===== config.mk =====
export PLATFORM = ihp-sg13g2
export DESIGN_NAME = instr_fetch
export DESIGN_NICKNAME = d
export VERILOG_FILES = /design/src/rtl/cpu_pkg.sv /design/src/rtl/fetch_watchdog.sv /design/src/rtl/instr_fetch.sv
export SDC_FILE = /design/constraint.sdc
export NUM_CORES = 1
export LEC_CHECK = 0
export BUFFER_PORTS_ARGS = -buffer_cell sg13g2_buf_2
export CORE_MARGIN = 20
export CORE_UTILIZATION = 51
export DETAILED_ROUTE_END_ITERATION = 8
export GPL_TIMING_DRIVEN = 0
export PLACE_DENSITY = 0.81
export SYNTH_ARGS = -nofsm -noshare
export SYNTH_HDL_FRONTEND = slang
export SYNTH_SLANG_ARGS = --single-unit

===== constraint.sdc =====
create_clock -name clk -period 1.2 [get_ports clk]
set_input_delay 0.12 -clock clk [delete_from_list [all_inputs] [get_ports clk]]
set_output_delay 0.12 -clock clk [all_outputs]
set_load 0.03 [all_outputs]

===== src/rtl/cpu_pkg.sv =====
// Shared CPU front-end definitions: fetch FSM encoding and the address/data
// widths common to PC, fetch and decode.
package cpu_pkg;

  localparam int unsigned AW_DEF = 6;
  localparam int unsigned DW_DEF = 8;
  localparam int unsigned CNT_W  = 8;

  localparam logic [1:0] ST_IDLE   = 2'd0;
  localparam logic [1:0] ST_REQ    = 2'd1;
  localparam logic [1:0] ST_HOLD   = 2'd2;
  localparam logic [1:0] ST_SETTLE = 2'd3;

endpackage


===== src/rtl/fetch_watchdog.sv =====
// Counts cycles spent waiting on instruction memory and flags when the wait
// reaches TIMEOUT cycles.
module fetch_watchdog #(
  parameter int unsigned TIMEOUT = 15
) (
  input  logic clk,
  input  logic rst,
  input  logic clr_i,
  input  logic en_i,
  output logic expire_c_o
);

  localparam int unsigned CW = $clog2(TIMEOUT + 1);

  logic [CW-1:0] cnt_q, cnt_d;

  always_comb begin
    cnt_d = cnt_q;
    if (clr_i) begin
      cnt_d = '0;
    end else if (en_i) begin
      cnt_d = cnt_q + CW'(1);
    end
  end

  always_ff @(posedge clk) begin
    if (rst) begin
      cnt_q <= '0;
    end else begin
      cnt_q <= cnt_d;
    end
  end

  // Fires in the TIMEOUT-th waiting cycle, i.e. as the count reaches TIMEOUT.
  assign expire_c_o = en_i & ~clr_i & (cnt_q == CW'(TIMEOUT - 1));

endmodule


===== src/rtl/instr_fetch.sv =====
// Instruction fetch stage: reads memory at the PC, captures the word into IR,
// hands it to decode over valid/ready and requests a PC increment per capture.
module instr_fetch
  import cpu_pkg::*;
#(
  parameter int unsigned AW      = AW_DEF,
  parameter int unsigned DW      = DW_DEF,
  parameter int unsigned TIMEOUT = 15
) (
  input  logic             clk,
  input  logic             rst,
  input  logic             en,
  input  logic [AW-1:0]    pc_addr,
  input  logic             flush,
  output logic             ipc,
  output logic             mem_req,
  output logic [AW-1:0]    mem_addr,
  input  logic [DW-1:0]    mem_rdata,
  input  logic             mem_ack,
  output logic [DW-1:0]    ir_out,
  output logic             ir_valid,
  input  logic             ir_ready,
  output logic [CNT_W-1:0] fetch_cnt,
  output logic             err
);

  logic [1:0]       state_q, state_d;
  logic [DW-1:0]    ir_q, ir_d;
  logic             ir_valid_q, ir_valid_d;
  logic             ipc_q, ipc_d;
  logic             mem_req_q, mem_req_d;
  logic [CNT_W-1:0] cnt_q, cnt_d;
  logic             err_q, err_d;
  logic             wd_clr_c, wd_en_c, wd_expire_c;

  // Watchdog only runs while a request is outstanding and not resolved.
  assign wd_en_c  = (state_q == ST_REQ);
  assign wd_clr_c = (state_q != ST_REQ) | flush | mem_ack;

  fetch_watchdog #(
    .TIMEOUT (TIMEOUT)
  ) u_watchdog (
    .clk        (clk),
    .rst        (rst),
    .clr_i      (wd_clr_c),
    .en_i       (wd_en_c),
    .expire_c_o (wd_expire_c)
  );

  always_comb begin
    state_d    = state_q;
    ir_d       = ir_q;
    ir_valid_d = ir_valid_q;
    ipc_d      = 1'b0;
    cnt_d      = cnt_q;
    err_d      = err_q;

    // A flush outranks any same-cycle ack or decode handshake.
    if (flush && (state_q != ST_IDLE)) begin
      ir_valid_d = 1'b0;
      state_d    = ST_SETTLE;
    end else begin
      case (state_q)
        ST_IDLE: begin
          if (en && !err_q) begin
            state_d = ST_REQ;
          end
        end
        ST_REQ: begin
          if (mem_ack) begin
            ir_d       = mem_rdata;
            ir_valid_d = 1'b1;
            ipc_d      = 1'b1;
            state_d    = ST_HOLD;
          end else if (wd_expire_c) begin
            err_d   = 1'b1;
            state_d = ST_IDLE;
          end
        end
        ST_HOLD: begin
          if (ir_valid_q && ir_ready) begin
            ir_valid_d = 1'b0;
            cnt_d      = cnt_q + CNT_W'(1);
            state_d    = en ? ST_REQ : ST_IDLE;
          end
        end
        ST_SETTLE: begin
          state_d = en ? ST_REQ : ST_IDLE;
        end
        default: begin
          state_d = ST_IDLE;
        end
      endcase
    end

    mem_req_d = (state_d == ST_REQ);
  end

  always_ff @(posedge clk) begin
    if (rst) begin
      state_q    <= ST_IDLE;
      ir_q       <= '0;
      ir_valid_q <= 1'b0;
      ipc_q      <= 1'b0;
      mem_req_q  <= 1'b0;
      cnt_q      <= '0;
      err_q      <= 1'b0;
    end else begin
      state_q    <= state_d;
      ir_q       <= ir_d;
      ir_valid_q <= ir_valid_d;
      ipc_q      <= ipc_d;
      mem_req_q  <= mem_req_d;
      cnt_q      <= cnt_d;
      err_q      <= err_d;
    end
  end

  // Address follows the live PC so a REQ entered right after an increment
  // presents the updated value.
  assign mem_addr  = mem_req_q ? pc_addr : '0;
  assign mem_req   = mem_req_q;
  assign ipc       = ipc_q;
  assign ir_out    = ir_q;
  assign ir_valid  = ir_valid_q;
  assign fetch_cnt = cnt_q;
  assign err       = err_q;

endmodule


# Yosys cells after proc, flatten, opt, wreduce, memory -nomap -nowiden

Index checks and enable logic that the tools add are counted.

Register bits: 26
Bits in latches: 0
RAM bits: 0
Memory bits (read-only): 0
Output and inout port bits: 26
Logic and storage cells: 52
Memories: 0

Add/sub/neg operators: 2
Multiply operators: 0
Div/mod/pow operators: 0
Order comparisons: 0
Equality and inequality tests: 8
Shift-type cells: 0
Multiplexer cells: 12
Bitwise logic cells: 8
Reduce and logical (&&, ||, !) cells: 14

Operators by type and width:

| operator                                               | number |
|---|---|
| two-way mux 2 bit                                      | 5 |
| AND reduction 3 bit                                    | 3 |
| adder 8 x 1 -> 8 bit (second input constant)           | 1 |
| case mux 2 bit (4 select lines)                        | 1 |
| two-way mux 6 bit                                      | 1 |
| adder 4 x 1 -> 4 bit (second input constant)           | 1 |
| == test 2 x 1 -> 1 bit (second input constant)         | 2 |
| == test 2 bit (second input constant)                  | 2 |
| == test 4 bit (second input constant)                  | 1 |
| two-way mux 1 bit                                      | 4 |
| inequality test 2 bit (second input constant)          | 2 |
| inverter 1 bit                                         | 4 |
| AND reduction 4 bit                                    | 1 |
| nonzero test 2 bit                                     | 2 |
| OR reduction 2 bit                                     | 2 |
| logical AND 1 bit                                      | 3 |
| OR reduction 3 bit                                     | 1 |
| AND 1 bit                                              | 2 |
| logical NOT 2 bit                                      | 1 |
| inequality test 2 x 1 -> 1 bit (second input constant) | 1 |
| OR 1 bit                                               | 2 |
| case mux 1 bit (2 select lines)                        | 1 |
| logical NOT 1 bit                                      | 1 |

# Longest topological paths before layout

Gate-level depths: netlist of run 1.

Depth in word-level cells: 11
Mapped depth: 6

# By module

A second synthesis of run 1 with hierarchy kept.

Cells, all modules: 139
Area, all modules: 2333.3 sq um

By module, submodules not included:

| module         | instances | cells each | area each (sq um) | sequential area each (sq um) |
|---|---|---|---|---|
| instr_fetch    | 1         | 120        | 1975.8            | 1077.8 |
| fetch_watchdog | 1         | 19         | 357.4             | 196.0 |

# Worst setup path before layout of run 1

Ideal clock, no wire load.

Path kind: flip-flop to flip-flop
Start: register ir_valid_q, in the netlist ir_valid
End: register cnt_q[7], in the netlist fetch_cnt[7]
Setup time: 0.118 ns
Data arrival time: 0.997 ns
Setup slack: 0.085 ns
Cell stages (with the launch flop): 5
Buffers on the path: 0
Cell sequence: dfrbpq_1 nand3b_1 nor4_2 nand3_1 mux2_1

Word-level cells in the longest chain between the ends: 2

Ends and longest elaborated chain:

| element                       | RTL line           | source |
|---|---|---|
| from (decl)                   | instr_fetch.sv:29  | `logic ir_valid_q, ir_valid_d;` |
| from (signal assigned)        | instr_fetch.sv:111 | `ir_valid_q <= ir_valid_d;` |
| logical AND 1 bit             | instr_fetch.sv:81  | `if (ir_valid_q && ir_ready) begin` |
| AND reduction 3 bit (no line) | --                 |  |
| to (signal assigned)          | instr_fetch.sv:114 | `cnt_q <= cnt_d;` |
| to (decl)                     | instr_fetch.sv:32  | `logic [CNT_W-1:0] cnt_q, cnt_d;` |

No other way between the ends.
A chain may end at the register's enable or synchronous reset.

# Worst setup path in the final report of run 1

Start: register state_q[1]
End: register cnt_q[3], in the netlist fetch_cnt[3]

Word-level cells in the longest chain between the ends: 4
Elaborated cells on any way between the ends: 5
Classes of those cells: eq/ne (1); bitwise (1); reduce/logical (3)

Ends and longest elaborated chain:

| element                           | RTL line           | source |
|---|---|---|
| from (decl)                       | instr_fetch.sv:27  | `logic [1:0] state_q, state_d;` |
| from (signal assigned)            | instr_fetch.sv:109 | `state_q <= state_d;` |
| nonzero test 2 bit                | instr_fetch.sv:59  | `if (flush && (state_q != ST_IDLE)) begin` |
| logical AND 1 bit                 | instr_fetch.sv:59  |  |
| inverter 1 bit (no line)          | --                 |  |
| AND reduction 3 bit (no line) (*) | --                 |  |

Every way passes the cells marked *; elsewhere a longest branch is shown, timed or not.

==> load_flow_metrics.sql, run 1 <==
INSERT INTO impl_metrics (metric_group, metric, value, unit) VALUES
('power_and_ir_drop', 'power.share.switching', '18.98', '%'),
('place', 'hpwl', '3827', 'um'),
('sta', 'fin_crit_sh', '93.53', '%'),
('outcome', 'status', 'finished, final reports clean', ''),
('worst_hold_path', 'worstHoldPathType', 'in -> reg', ''),
('global_route', 'grt_antenna_before_repair', '0', ''),
('drt', 'drt_drc_violations_left', '0', ''),
('global_route', 'global_route_wire_length_before_repair', '7408', 'um'),
('job', 'cap_viol_max_count', '0', ''),
('drt', 'route.detailed.vias_per_inst', '5.018', ''),
('sta', 'slew_viol_final', '0', ''),
('sta', 'final_critical_path_setup_slack', '77.63', 'ps'),
('logic_synthesis', 'synth_top_area_share', '53.51', '%'),
('clock_tree', 'worst_skew_pair.late_latency', '210', 'ps'),
('finish', 'final_design_area_no_fill', '3112', 'um2'),
('critical_path', 'cp_cell_sequence', 'buf_8 -> buf_2 -> nand3b_1 -> buf_2 -> buf_1 -> nor3_1 -> xnor2_1 -> nor2_1', ''),
('finish', 'layout_net_count', '248', ''),
('critical_path', 'setup.worst_path.end_class', 'register', ''),
('power_and_ir_drop', 'p_leak', '0.09181', 'uW'),
('critical_path', 'critical_path_maximum_fanout', '8', ''),
('critical_path', 'rr_worst_depth', '8', ''),
('finish', 'final_layout_size_suffix_gt1_share', '25.88', '%'),
('worst_hold_path', 'hold_path_depth', '3', ''),
('drt', 'finalWirelength', '4793', 'um'),
('critical_path', 'largest_stage_delay_worst_path', '210', 'ps'),
('clock_tree', 'holdBufCountCts', '0', ''),
('global_route', 'first_global_vias', '1190', ''),
('clock_tree', 'clk_slew_on_worst_s_h_paths', '80', 'ps'),
('drt', 'detail_route.first_pass.iterations', '4', ''),
('place', 'placed_area', '2997', 'um2'),
('power_and_ir_drop', 'clock_power_share', '15.7', '%'),
('global_route', 'grt.overflow.total', '0', ''),
('sta', 'final_period_minus_worst_setup_slack', '1122', 'ps'),
('logic_synthesis', 'syn-mean-instance-area', '16.65', 'um2'),
('sta', 'hold_slack', '69.85', 'ps'),
('place', 'placement.setup.worst_slack', '-131.3', 'ps'),
('sta', 'unrepaired_setup_endpoints_after_global_routing', 'false', ''),
('clock_tree', 'cts_htree_levels', '2', ''),
('logic_synthesis', 'yosysWarningCount', '1', ''),
('global_route', 'grt_util_all_layers', '5.720', '%'),
('power_and_ir_drop', 'power.share.sequential', '71.1', '%'),
('logic_synthesis', 'ys_top_cells_by_area', 'dfrbpq_1, nand2_1, nor2_1', ''),
('critical_path', 'crit_top_cell', 'buf_2', ''),
('logic_synthesis', 'post_synth_instance_area', '2380', 'um2'),
('logic_synthesis', 'yosysSeqAreaShare', '53.51', '%'),
('clock_tree', 'cts.path.max_buffers', '2', ''),
('critical_path', 'setup.worst_path.start_class', 'register', ''),
('finish', 'antenna_cells_inserted', '0', ''),
('sta', 'setup-tns-final', '0', 'ps'),
('die', 'placeableCoreArea', '4380', 'um2'),
('die', 'die-width', '108.3', 'um'),
('logic_synthesis', 'synth.largest_area_cell', 'dfrbpq_1', ''),
('die', 'die_h', '108.3', 'um'),
('power_and_ir_drop', 'vdd_ir_drop_max', '0.003901', 'V'),
('die', 'row_count', '17', ''),
('power_and_ir_drop', 'power.share.combinational', '13.2', '%'),
('drt', 'dr_total_vias', '1144', ''),
('die', 'ioPinCount', '46', ''),
('critical_path', 'timing.critical_path.buf_inv', '4', ''),
('logic_synthesis', 'cell_count_after_synthesis', '143', ''),
('sta', 'skew', '5.872', 'ps'),
('die', 'die_area', '11730', 'um2'),
('drt', 'drt.antenna.violating_nets', '0', ''),
('sta', 'worst_slew_margin_rel', '90.16', '%'),
('critical_path', 'cpMaxStageDelayCell', 'dfrbpq_1', ''),
('clock_tree', 'cts_tree', 'built', ''),
('logic_synthesis', 'synth.lib_cells_used.distinct', '25', ''),
('drt', 'routed_len_inst', '21.02', 'um'),
('critical_path', 'criticalPathCategory', 'reg -> reg', ''),
('power_and_ir_drop', 'power.switching', '324.0', 'uW'),
('power_and_ir_drop', 'power_density', '548.7', 'nW/um2');
-- sequential cells by signal, summed over array words and instances, names as in the netlist --
register and count:
fetch_cnt 8, ir_out 8, u_watchdog.cnt_q 4, state_q 2
err 1, ipc 1, ir_valid 1, mem_req 1
-- power groups by stage --
| stage | clock network [uW] | logic [uW] | registers (uW) |
|---|---|---|---|
| 4_1_cts | 278 | 219 | 1210 |
| 6_report | 268 | 225 | 1210 |
| 3_3_place_gp | 0 | 205 | 1240 |
| 5_1_grt | 310 | 245 | 1210 |
| 3_5_place_dp | 0 | 216 | 1240 |
| 2_1_floorplan | 0 | 122 | 1260 |
-- logic make-up (layout without fill, tap and decap cells) --
kind of cell	count (synthesis)	after routing	share of synthesized area [%]
mux	2	2	1.524
other cells	1	26	0.3049
flops	26	26	53.51
simple gates	73	73	26.22
compound gates	22	22	8.839
buf+inv	10	70	4.116
xor+xnor	9	9	5.488
-- cells in the final DEF (no fill, tap or decap), drive strengths merged --
master / count
buf: 64
dfrbpq: 26
tiehi: 26
nand2: 20
nor2: 19
a21oi: 13
and2: 7
xnor2: 7
inv: 6
o21ai: 5
nor3: 5
or2: 4
nor2b: 4
nand2b: 4
nand3b: 3
nor4: 3
nand3: 2
mux2: 2
xor2: 2
a21o: 2
a22oi: 2
nand4: 1
or3: 1
-- metrics by stage --
stage / cells / total power (uW) / util (%)
2_1_floorplan: 168 / 1377 / -
3_3_place_gp: 212 / 1444 / 67.61
3_5_place_dp: 217 / 1457 / 68.43
4_1_cts: 226 / 1711 / 70.42
5_1_grt: 228 / 1767 / 71.04
6_report: 228 / 1707 / 71.04
-- cell usage after synthesis --
library cell  count
dfrbpq_1         26
nand2_1          20
nor2_1           19
a21oi_1          13
and2_1            7
xnor2_1           7
nor3_1            5
o21ai_1           5
buf_1             4
inv_1             4
nand2b_1          4
nor2b_1           4
or2_1             4
nand3b_1          3
a21o_1            2
a22oi_1           2
buf_8             2
mux2_1            2
nand3_1           2
nor4_1            2
xor2_1            2
nand4_1           1
nor4_2            1
or3_1             1
tiehi             1
-- tightest hold or removal path, delay by kind of cell --
family                 cells  cell delay, ps
buffers and inverters      1              60
AND/OR/NAND/NOR            1              30
AO/OA/AOI/OAI              1              50
-- what timing repair did --
item                       in CTS  in global routing
setup buffers                   2                  2
resized for setup               3                  4
setup endpoints to repair      12                 13
pin swaps                       2                  2
-- layout make-up --
type	instances	area (um2)
inverters	4	21.77
fillers	230	1268
tie cells	26	188.7
clock inverters	2	10.89
multi-input cells	106	1023
clock buffers	5	45.36
repair buffers	53	469.9
flip-flops and latches	26	1274
plain buffers	6	78.02
-- worst paths after layout --
kind,from,to,slack [ps]
setup / recovery,state_q[1],fetch_cnt[3],80
hold / removal,mem_rdata[5],ir_out[5],70
setup reg to reg,state_q[1],fetch_cnt[3],80
hold reg to reg,ir_out[6],ir_out[6],310
-- layer usage --
| metal | global-route usage [%] | vias to the layer above | routed length [um] | part of all wire [%] |
|---|---|---|---|---|
| Metal5 | 0 | - | 0 | 0 |
| Metal4 | 0 | 0 | 63 | 1.3 |
| Metal3 | 8.458 | 22 | 2044 | 43 |
| Metal2 | 15.33 | 490 | 2685 | 56 |
| Metal1 | - | 632 | - | - |
Power figures use the tool's default switching activity.
==> run 2: changes to the inputs <==
SYNTH_HIERARCHICAL = 1   (was unset)
==> run 2 against run 1 <==
Against the previous run:
- critical path depth is 1 higher
- hold slack gained 10 ps
- core utilization increased by 0.76 points
- critical path type unchanged
==> load_flow_metrics.sql, run 2 <==
INSERT INTO impl_metrics (metric_group, metric, value, unit) VALUES
('die', 'die_h', '107.6', 'um'),
('drt', 'drt_drc_violations_left', '0', ''),
('sta', 'finalSetupViolations', '0', ''),
('logic_synthesis', 'synth_seq_cells', '26', ''),
('global_route', 'global_route_wire_length_before_repair', '7286', 'um'),
('sta', 'unrepaired_setup_endpoints_after_global_routing', 'false', ''),
('critical_path', 'timing.critical_path.max_delay_family', 'buffers and inverters', ''),
('critical_path', 'timing.critical_path.buf_inv', '6', ''),
('sta', 'fin_crit_sh', '91.96', '%'),
('critical_path', 'reg2reg_setup_slack', '100', 'ps'),
('logic_synthesis', 'post_synth_instance_area', '2333', 'um2'),
('worst_hold_path', 'hold_path_depth', '3', ''),
('drt', 'finalWirelength', '4846', 'um'),
('drt', 'dr_total_vias', '1173', ''),
('clock_tree', 'cts_root_buf', 'buf_2', ''),
('finish', 'final_cell_mix', 'buf_2, tiehi, dfrbpq_1', ''),
('sta', 'final_period_minus_worst_setup_slack', '1104', 'ps'),
('logic_synthesis', 'synth.most_common_cell', 'dfrbpq_1', ''),
('clock_tree', 'clk_slew_on_worst_s_h_paths', '70', 'ps'),
('critical_path', 'largest_stage_delay_worst_path', '210', 'ps'),
('sta', 'worst_slew_margin_rel', '89.80', '%'),
('logic_synthesis', 'yosysWarningCount', '4', ''),
('global_route', 'top_usage_layer', 'Metal2', ''),
('power_and_ir_drop', 'power_density', '602.2', 'nW/um2'),
('finish', 'layout_net_count', '246', ''),
('place', 'placed_area', '2945', 'um2'),
('die', 'row_count', '17', ''),
('die', 'floorplan.initialDensity', '54.03', '%'),
('finish', 'mostFrequentLayoutCell', 'buf_2', ''),
('logic_synthesis', 'yosysSeqAreaShare', '54.59', '%'),
('sta', 'max_slew.worst_pin.slew', '255.8', 'ps'),
('global_route', 'grt_start_max_net_pins', '9', ''),
('finish', 'flow.area_growth_from_synthesis', '32.89', '%'),
('finish', 'final_layout_size_suffix_gt1_share', '27.88', '%'),
('clock_tree', 'numCtsBuffers', '5', ''),
('worst_hold_path', 'hold_start', 'mem_rdata[3]', ''),
('critical_path', 'critical_path_maximum_fanout', '8', ''),
('die', 'placeableCoreArea', '4318', 'um2'),
('drt', 'route.detailed.vias_per_inst', '5.190', ''),
('critical_path', 'cp_cell_sequence', 'buf_8 -> buf_8 -> nand2b_2 -> nor3_2 -> inv_2 -> buf_1 -> buf_1 -> buf_1 -> nor3_1', ''),
('job', 'cap_viol_max_count', '0', ''),
('logic_synthesis', 'ys_top_cells_by_area', 'dfrbpq_1, xnor2_1, nand2_1', ''),
('finish', 'fillCellCount', '203', ''),
('finish', 'final_design_area_no_fill', '3101', 'um2'),
('clock_tree', 'cts_tree', 'built', ''),
('sta', 'slew_viol_final', '0', ''),
('clock_tree', 'holdBufCountCts', '0', ''),
('critical_path', 'cp_data_required_time', '1270', 'ps'),
('global_route', 'grtUsagemetal4', '0', '%'),
('power_and_ir_drop', 'power', '1867', 'uW'),
('logic_synthesis', 'synth.lib_cells_used.distinct', '22', ''),
('clock_tree', 'sink_count', '26', ''),
('finish', 'antenna_cells_inserted', '0', ''),
('sta', 'skew', '5.192', 'ps'),
('logic_synthesis', 'cell_count_after_synthesis', '139', ''),
('die', 'ioPinCount', '46', ''),
('die', 'die-width', '107.6', 'um'),
('die', 'die_area', '11590', 'um2'),
('critical_path', 'arrival_time_of_the_worst_setup_path', '1170', 'ps'),
('global_route', 'grt.overflow.total', '0', ''),
('critical_path', 'reg2reg_from', 'state_q[0]', ''),
('sta', 'final-hold-violation-count', '0', ''),
('logic_synthesis', 'synth.largest_area_cell', 'dfrbpq_1', ''),
('critical_path', 'criticalPathCategory', 'reg -> reg', ''),
('critical_path', 'cpMaxStageDelayCell', 'dfrbpq_2', ''),
('worst_hold_path', 'worstHoldPathType', 'in -> reg', ''),
('logic_synthesis', 'synth.cells.most_frequent', 'dfrbpq_1, nand2_1, a21oi_1, nor2_1, nand2b_1', ''),
('drt', 'drt.antenna.violating_nets', '0', ''),
('power_and_ir_drop', 'p_leak', '0.09300', 'uW'),
('logic_synthesis', 'ys_dominant_reg_cell', 'dfrbpq_1', ''),
('critical_path', 'setup.worst_path.end_class', 'register', ''),
('sta', 'drv_fanout', '0', ''),
('critical_path', 'crit_top_cell', 'buf_1', ''),
('worst_hold_path', 'hold_path_end', 'ir_out[3]', ''),
('outcome', 'status', 'finished, final reports clean', ''),
('critical_path', 'end_of_the_worst_register_to_register_path', 'u_watchdog/cnt_q[2]', ''),
('clock_tree', 'worst_skew_pair.late_latency', '200', 'ps'),
('drt', 'drt_first_iter_violations', '62', ''),
('logic_synthesis', 'syn-mean-instance-area', '16.79', 'um2'),
('global_route', 'use_metal3', '9.067', '%'),
('global_route', 'grt_util_all_layers', '5.813', '%'),
('clock_tree', 'cts.path.max_buffers', '2', ''),
('global_route', 'first_global_vias', '1169', ''),
('place', 'gp_congestion', '0.5283', ''),
('critical_path', 'setup.worst_path.start_class', 'register', ''),
('clock_tree', 'cts_htree_levels', '2', ''),
('place', 'io_buffers', '45', ''),
('global_route', 'grt_antenna_before_repair', '0', ''),
('drt', 'routed_len_inst', '21.44', 'um'),
('logic_synthesis', 'synth_top_area_share', '54.59', '%'),
('sta', 'peak_clock_frequency_supported_by_timing', '0.9062', 'GHz'),
('finish', 'final_core_util', '71.81', '%'),
('drt', 'detail_route.first_pass.iterations', '4', ''),
('sta', 'setup-tns-final', '0', 'ps'),
('global_route', 'grt_util_metal2', '14.91', '%'),
('place', 'hpwl', '3758', 'um'),
('die', 'n_tap_cell', '0', ''),
('power_and_ir_drop', 'vdd_ir_drop_max', '0.007223', 'V'),
('critical_path', 'rr_worst_depth', '9', '');
-- run 2: cell count changes in the layout (fill, tap and decap cells not counted), moves of 3 or more --
cell      previous run  this run
nand3b_1             3         0
nor2b_1              4         0
nor2_1              18        11
nor4_1               1         6
nand4_1              1         4
nand2b_1             4        10
inv_1                6         9
nor3_2               1         4
nand2_1             20        15
-- run 2: tightest hold or removal path, cell delays in order --
cell and delay [ps]:
buf_2 60, nand2_1 30, a21oi_1 50
-- run 2: power breakdown --
part | internal [uW] | switching [uW]
clock | 89.0 | 174
sequential | 1220 | 25.2
combinational | 159 | 197
-- run 2: timing repair --
item                       4_1_cts  5_1_grt
setup endpoints to repair       11       11
gates resized for setup          4        6
cloned                           0        0
setup buffers                    1        6
pin swaps                        1        3
-- run 2: area by class of cell --
type / instances / area [um2] / share of cell area, %
buffer: 4 / 47.17 / 1.521
clock buffer: 5 / 45.36 / 1.463
clock inverter: 2 / 10.89 / 0.3511
inverter: 9 / 52.62 / 1.697
multi-input combinational: 98 / 974.3 / 31.42
sequential: 26 / 1276 / 41.14
tie: 26 / 188.7 / 6.085
timing repair buffer: 56 / 506.2 / 16.33
-- run 2: per-layer routing --
metal,routed length [um],vias to the layer above
Metal5,0,-
Metal4,93,0
Metal1,-,631
Metal3,2076,29
Metal2,2676,513
-- run 2: logic make-up after synthesis --
logic type             Yosys count  share of synthesized area, %
AND/OR/NAND/NOR                 68                         26.13
flip-flops                      26                         54.59
buffers and inverters           13                         4.121
other                            2                        0.6221
XOR/XNOR                        12                         7.465
AO/OA/AOI/OAI                   18                         7.075
-- run 2: how the worst max path moves through the flow --
stage                from             endpoint  slack (ps)  depth (start not counted)
6_report       state_q[0]  u_watchdog/cnt_q[2]         100                          9
5_1_grt        state_q[0]           state_q[0]          20                          9
3_5_place_dp   state_q[0]           state_q[0]        -210                          9
4_1_cts        state_q[0]           state_q[0]          20                          9
3_3_place_gp   state_q[0]           state_q[0]          20                          8
2_1_floorplan  state_q[0]           state_q[0]         130                          8
-- run 2: through the flow --
step                      setup WS [ps]  instances  hold slack, ps
after global routing              19.49        226           73.46
final                             96.47        226           80.31
after detailed placement         -211.7        212           293.3
after global placement            23.83        208           290.7
after floorplan                   132.0        163           176.0
after CTS                         16.26        220           74.33
==> run 3: changes to the inputs <==
CORE_UTILIZATION = 46   (was 51)
PLACE_DENSITY = 0.77   (was 0.81)
clock period = 0.95 ns   (was 1.2 ns; I/O delays follow)
==> run 3 against run 2 <==
Against the previous run:
- the flow now finishes with violations (negative setup slack)
- critical endpoint is now ir_out[6]
- setup slack lost 150 ps
- routed wire length is 2.6% higher
- non-clock buffer count is 2 higher
- flip-flop and latch count unchanged
- count of clock-buffer cells in the layout is the same
- core utilization decreased by 3.9 points
- sequential share of layout area fell by 2.1 points
==> load_flow_metrics.sql, run 3 (synthesis results as in run 2) <==
INSERT INTO impl_metrics (metric_group, metric, value, unit) VALUES
('global_route', 'grt_util_all_layers', '5.553', '%'),
('sta', 'slew_viol_final', '0', ''),
('sta', 'final_critical_path_setup_slack', '-53.47', 'ps'),
('finish', 'final_design_area_no_fill', '3284', 'um2'),
('outcome', 'status', 'finished with violations', ''),
('sta', 'finalSetupViolations', '12', ''),
('critical_path', 'reg2reg_setup_slack', '-50', 'ps'),
('finish', 'antenna_cells_inserted', '0', ''),
('drt', 'drt_first_iter_violations', '33', ''),
('die', 'n_tap_cell', '0', ''),
('clock_tree', 'clk_slew_on_worst_s_h_paths', '50', 'ps'),
('worst_hold_path', 'worstHoldPathType', 'in -> reg', ''),
('global_route', 'grt.overflow.total', '0', ''),
('die', 'placeableCoreArea', '4834', 'um2'),
('clock_tree', 'holdBufCountCts', '0', ''),
('power_and_ir_drop', 'power_density', '753.2', 'nW/um2'),
('place', 'placed_area', '2970', 'um2'),
('sta', 'peak_clock_frequency_supported_by_timing', '0.9965', 'GHz'),
('power_and_ir_drop', 'p_leak', '0.1118', 'uW'),
('power_and_ir_drop', 'clock_power_share', '17.3', '%'),
('sta', 'drv_fanout', '0', ''),
('clock_tree', 'cts.path.max_buffers', '2', ''),
('critical_path', 'cp_data_required_time', '1020', 'ps'),
('die', 'die_area', '12370', 'um2'),
('sta', 'fin_crit_sh', '105.6', '%'),
('clock_tree', 'cts_htree_levels', '2', ''),
('drt', 'length_of_routed_wiring_on_metal2', '2738', 'um'),
('global_route', 'first_global_vias', '1158', ''),
('power_and_ir_drop', 'p_int', '1943', 'uW'),
('finish', 'final_layout_size_suffix_gt1_share', '39.47', '%'),
('critical_path', 'setup.worst_path.end_class', 'register', ''),
('drt', 'detail_route.first_pass.iterations', '4', ''),
('outcome', 'violations_in_the_final_reports', 'negative setup slack', ''),
('place', 'io_buffers', '45', ''),
('finish', 'final_cell_mix', 'buf_2, tiehi, dfrbpq_1', ''),
('drt', 'finalWirelength', '4971', 'um'),
('power_and_ir_drop', 'power.share.switching', '21.45', '%'),
('finish', 'layout_net_count', '248', ''),
('die', 'floorplan.initialDensity', '48.27', '%'),
('job', 'cap_viol_max_count', '0', ''),
('drt', 'route.detailed.vias_per_inst', '5.000', ''),
('global_route', 'grt_start_max_net_pins', '9', ''),
('critical_path', 'setup.worst_path.start_class', 'register', ''),
('global_route', 'grt_antenna_before_repair', '0', ''),
('power_and_ir_drop', 'power.share.sequential', '64.5', '%'),
('clock_tree', 'numCtsBuffers', '5', ''),
('global_route', 'global_route_wire_length_before_repair', '7480', 'um'),
('drt', 'metal3_wirelength', '2178', 'um'),
('critical_path', 'critical_path_maximum_fanout', '8', ''),
('die', 'die-width', '111.2', 'um'),
('sta', 'final-hold-violation-count', '0', ''),
('critical_path', 'arrival_time_of_the_worst_setup_path', '1070', 'ps'),
('sta', 'final_period_minus_worst_setup_slack', '1003', 'ps'),
('sta', 'max_slew.worst_pin.slew', '278.0', 'ps'),
('sta', 'setup-tns-final', '-446.7', 'ps'),
('drt', 'drt_drc_violations_left', '0', ''),
('sta', 'worst_slew_margin_rel', '88.91', '%'),
('drt', 'routed_len_inst', '21.80', 'um'),
('sta', 'unrepaired_setup_endpoints_after_global_routing', 'true', ''),
('clock_tree', 'cts_tree', 'built', ''),
('clock_tree', 'sink_count', '26', ''),
('clock_tree', 'cts_root_buf', 'buf_4', ''),
('critical_path', 'criticalPathCategory', 'reg -> reg', ''),
('clock_tree', 'worst_skew_pair.late_latency', '190', 'ps'),
('power_and_ir_drop', 'power.share.combinational', '18.2', '%'),
('finish', 'flow.area_growth_from_synthesis', '40.75', '%'),
('drt', 'top_signal_layer_used', 'Metal4', ''),
('die', 'ioPinCount', '46', ''),
('finish', 'fillCellCount', '252', ''),
('die', 'die_h', '111.2', 'um'),
('drt', 'metal4_length', '54', 'um'),
('place', 'gp_congestion', '0.5729', ''),
('sta', 'skew', '3.494', 'ps'),
('die', 'row_count', '18', ''),
('drt', 'drt.antenna.violating_nets', '0', ''),
('drt', 'dr_total_vias', '1140', ''),
('power_and_ir_drop', 'vdd_ir_drop_max', '0.008516', 'V'),
('place', 'hpwl', '3765', 'um'),
('power_and_ir_drop', 'power.switching', '530.5', 'uW'),
('finish', 'mostFrequentLayoutCell', 'buf_2', '');
-- run 3: final cells by class --
cell class              instances  area (um2)  area share [%]
tie cells                      26       188.7           5.746
inverters                       9       68.95           2.099
flip-flops and latches         26        1283           39.06
repair buffers                 59       537.1           16.35
plain buffers                   3       23.59          0.7182
clock buffers                   5       72.58           2.210
multi-input cells              98        1100           33.48
clock inverters                 2       10.89          0.3315
-- run 3: critical path, stage by stage, from the launching register on --
cell and delay (ps):
dfrbpq_2 200, nand2b_2 150, buf_1 100, nor3_2 100, buf_2 110, buf_8 90
nand2_2 60, a21oi_2 70
-- run 3: metrics by stage --
step	setup slack, ps	hold WS, ps	instances	utilization, %	power, uW
4_1_cts	-51.20	63.57	226	65.28	2468
3_5_place_dp	-396.6	270.7	212	61.45	2007
5_1_grt	-131.8	57.93	228	67.94	2567
3_3_place_gp	-60.89	265.3	208	60.85	1981
6_report	-53.47	70.62	228	67.94	2473
2_1_floorplan	1.021	151.0	163	-	1872
-- run 3: routing by layer --
metal,global-route usage [%],vias to the layer above
Metal1,-,639
Metal2,14.15,487
Metal3,8.762,14
Metal4,0,0
Metal5,0,-
-- run 3: power groups by stage --
stage	sequential [uW]	clock [uW]	combinational [uW]
2_1_floorplan	1630	0	242
3_3_place_gp	1600	0	377
3_5_place_dp	1610	0	401
4_1_cts	1590	446	428
5_1_grt	1600	480	487
6_report	1600	427	451
-- run 3: path summary, 6_finish.rpt --
check / start / to / cells after the start
setup / recovery: state_q[1] / ir_out[6] / 7
hold / removal: mem_rdata[2] / ir_out[2] / 3
setup reg to reg: state_q[1] / ir_out[6] / 7
hold reg to reg: err / err / 2
-- run 3: what timing repair did --
action,CTS,global route
setup endpoints to repair,23,22
resized for setup,14,23
pin swaps,9,14
setup buffers,9,5
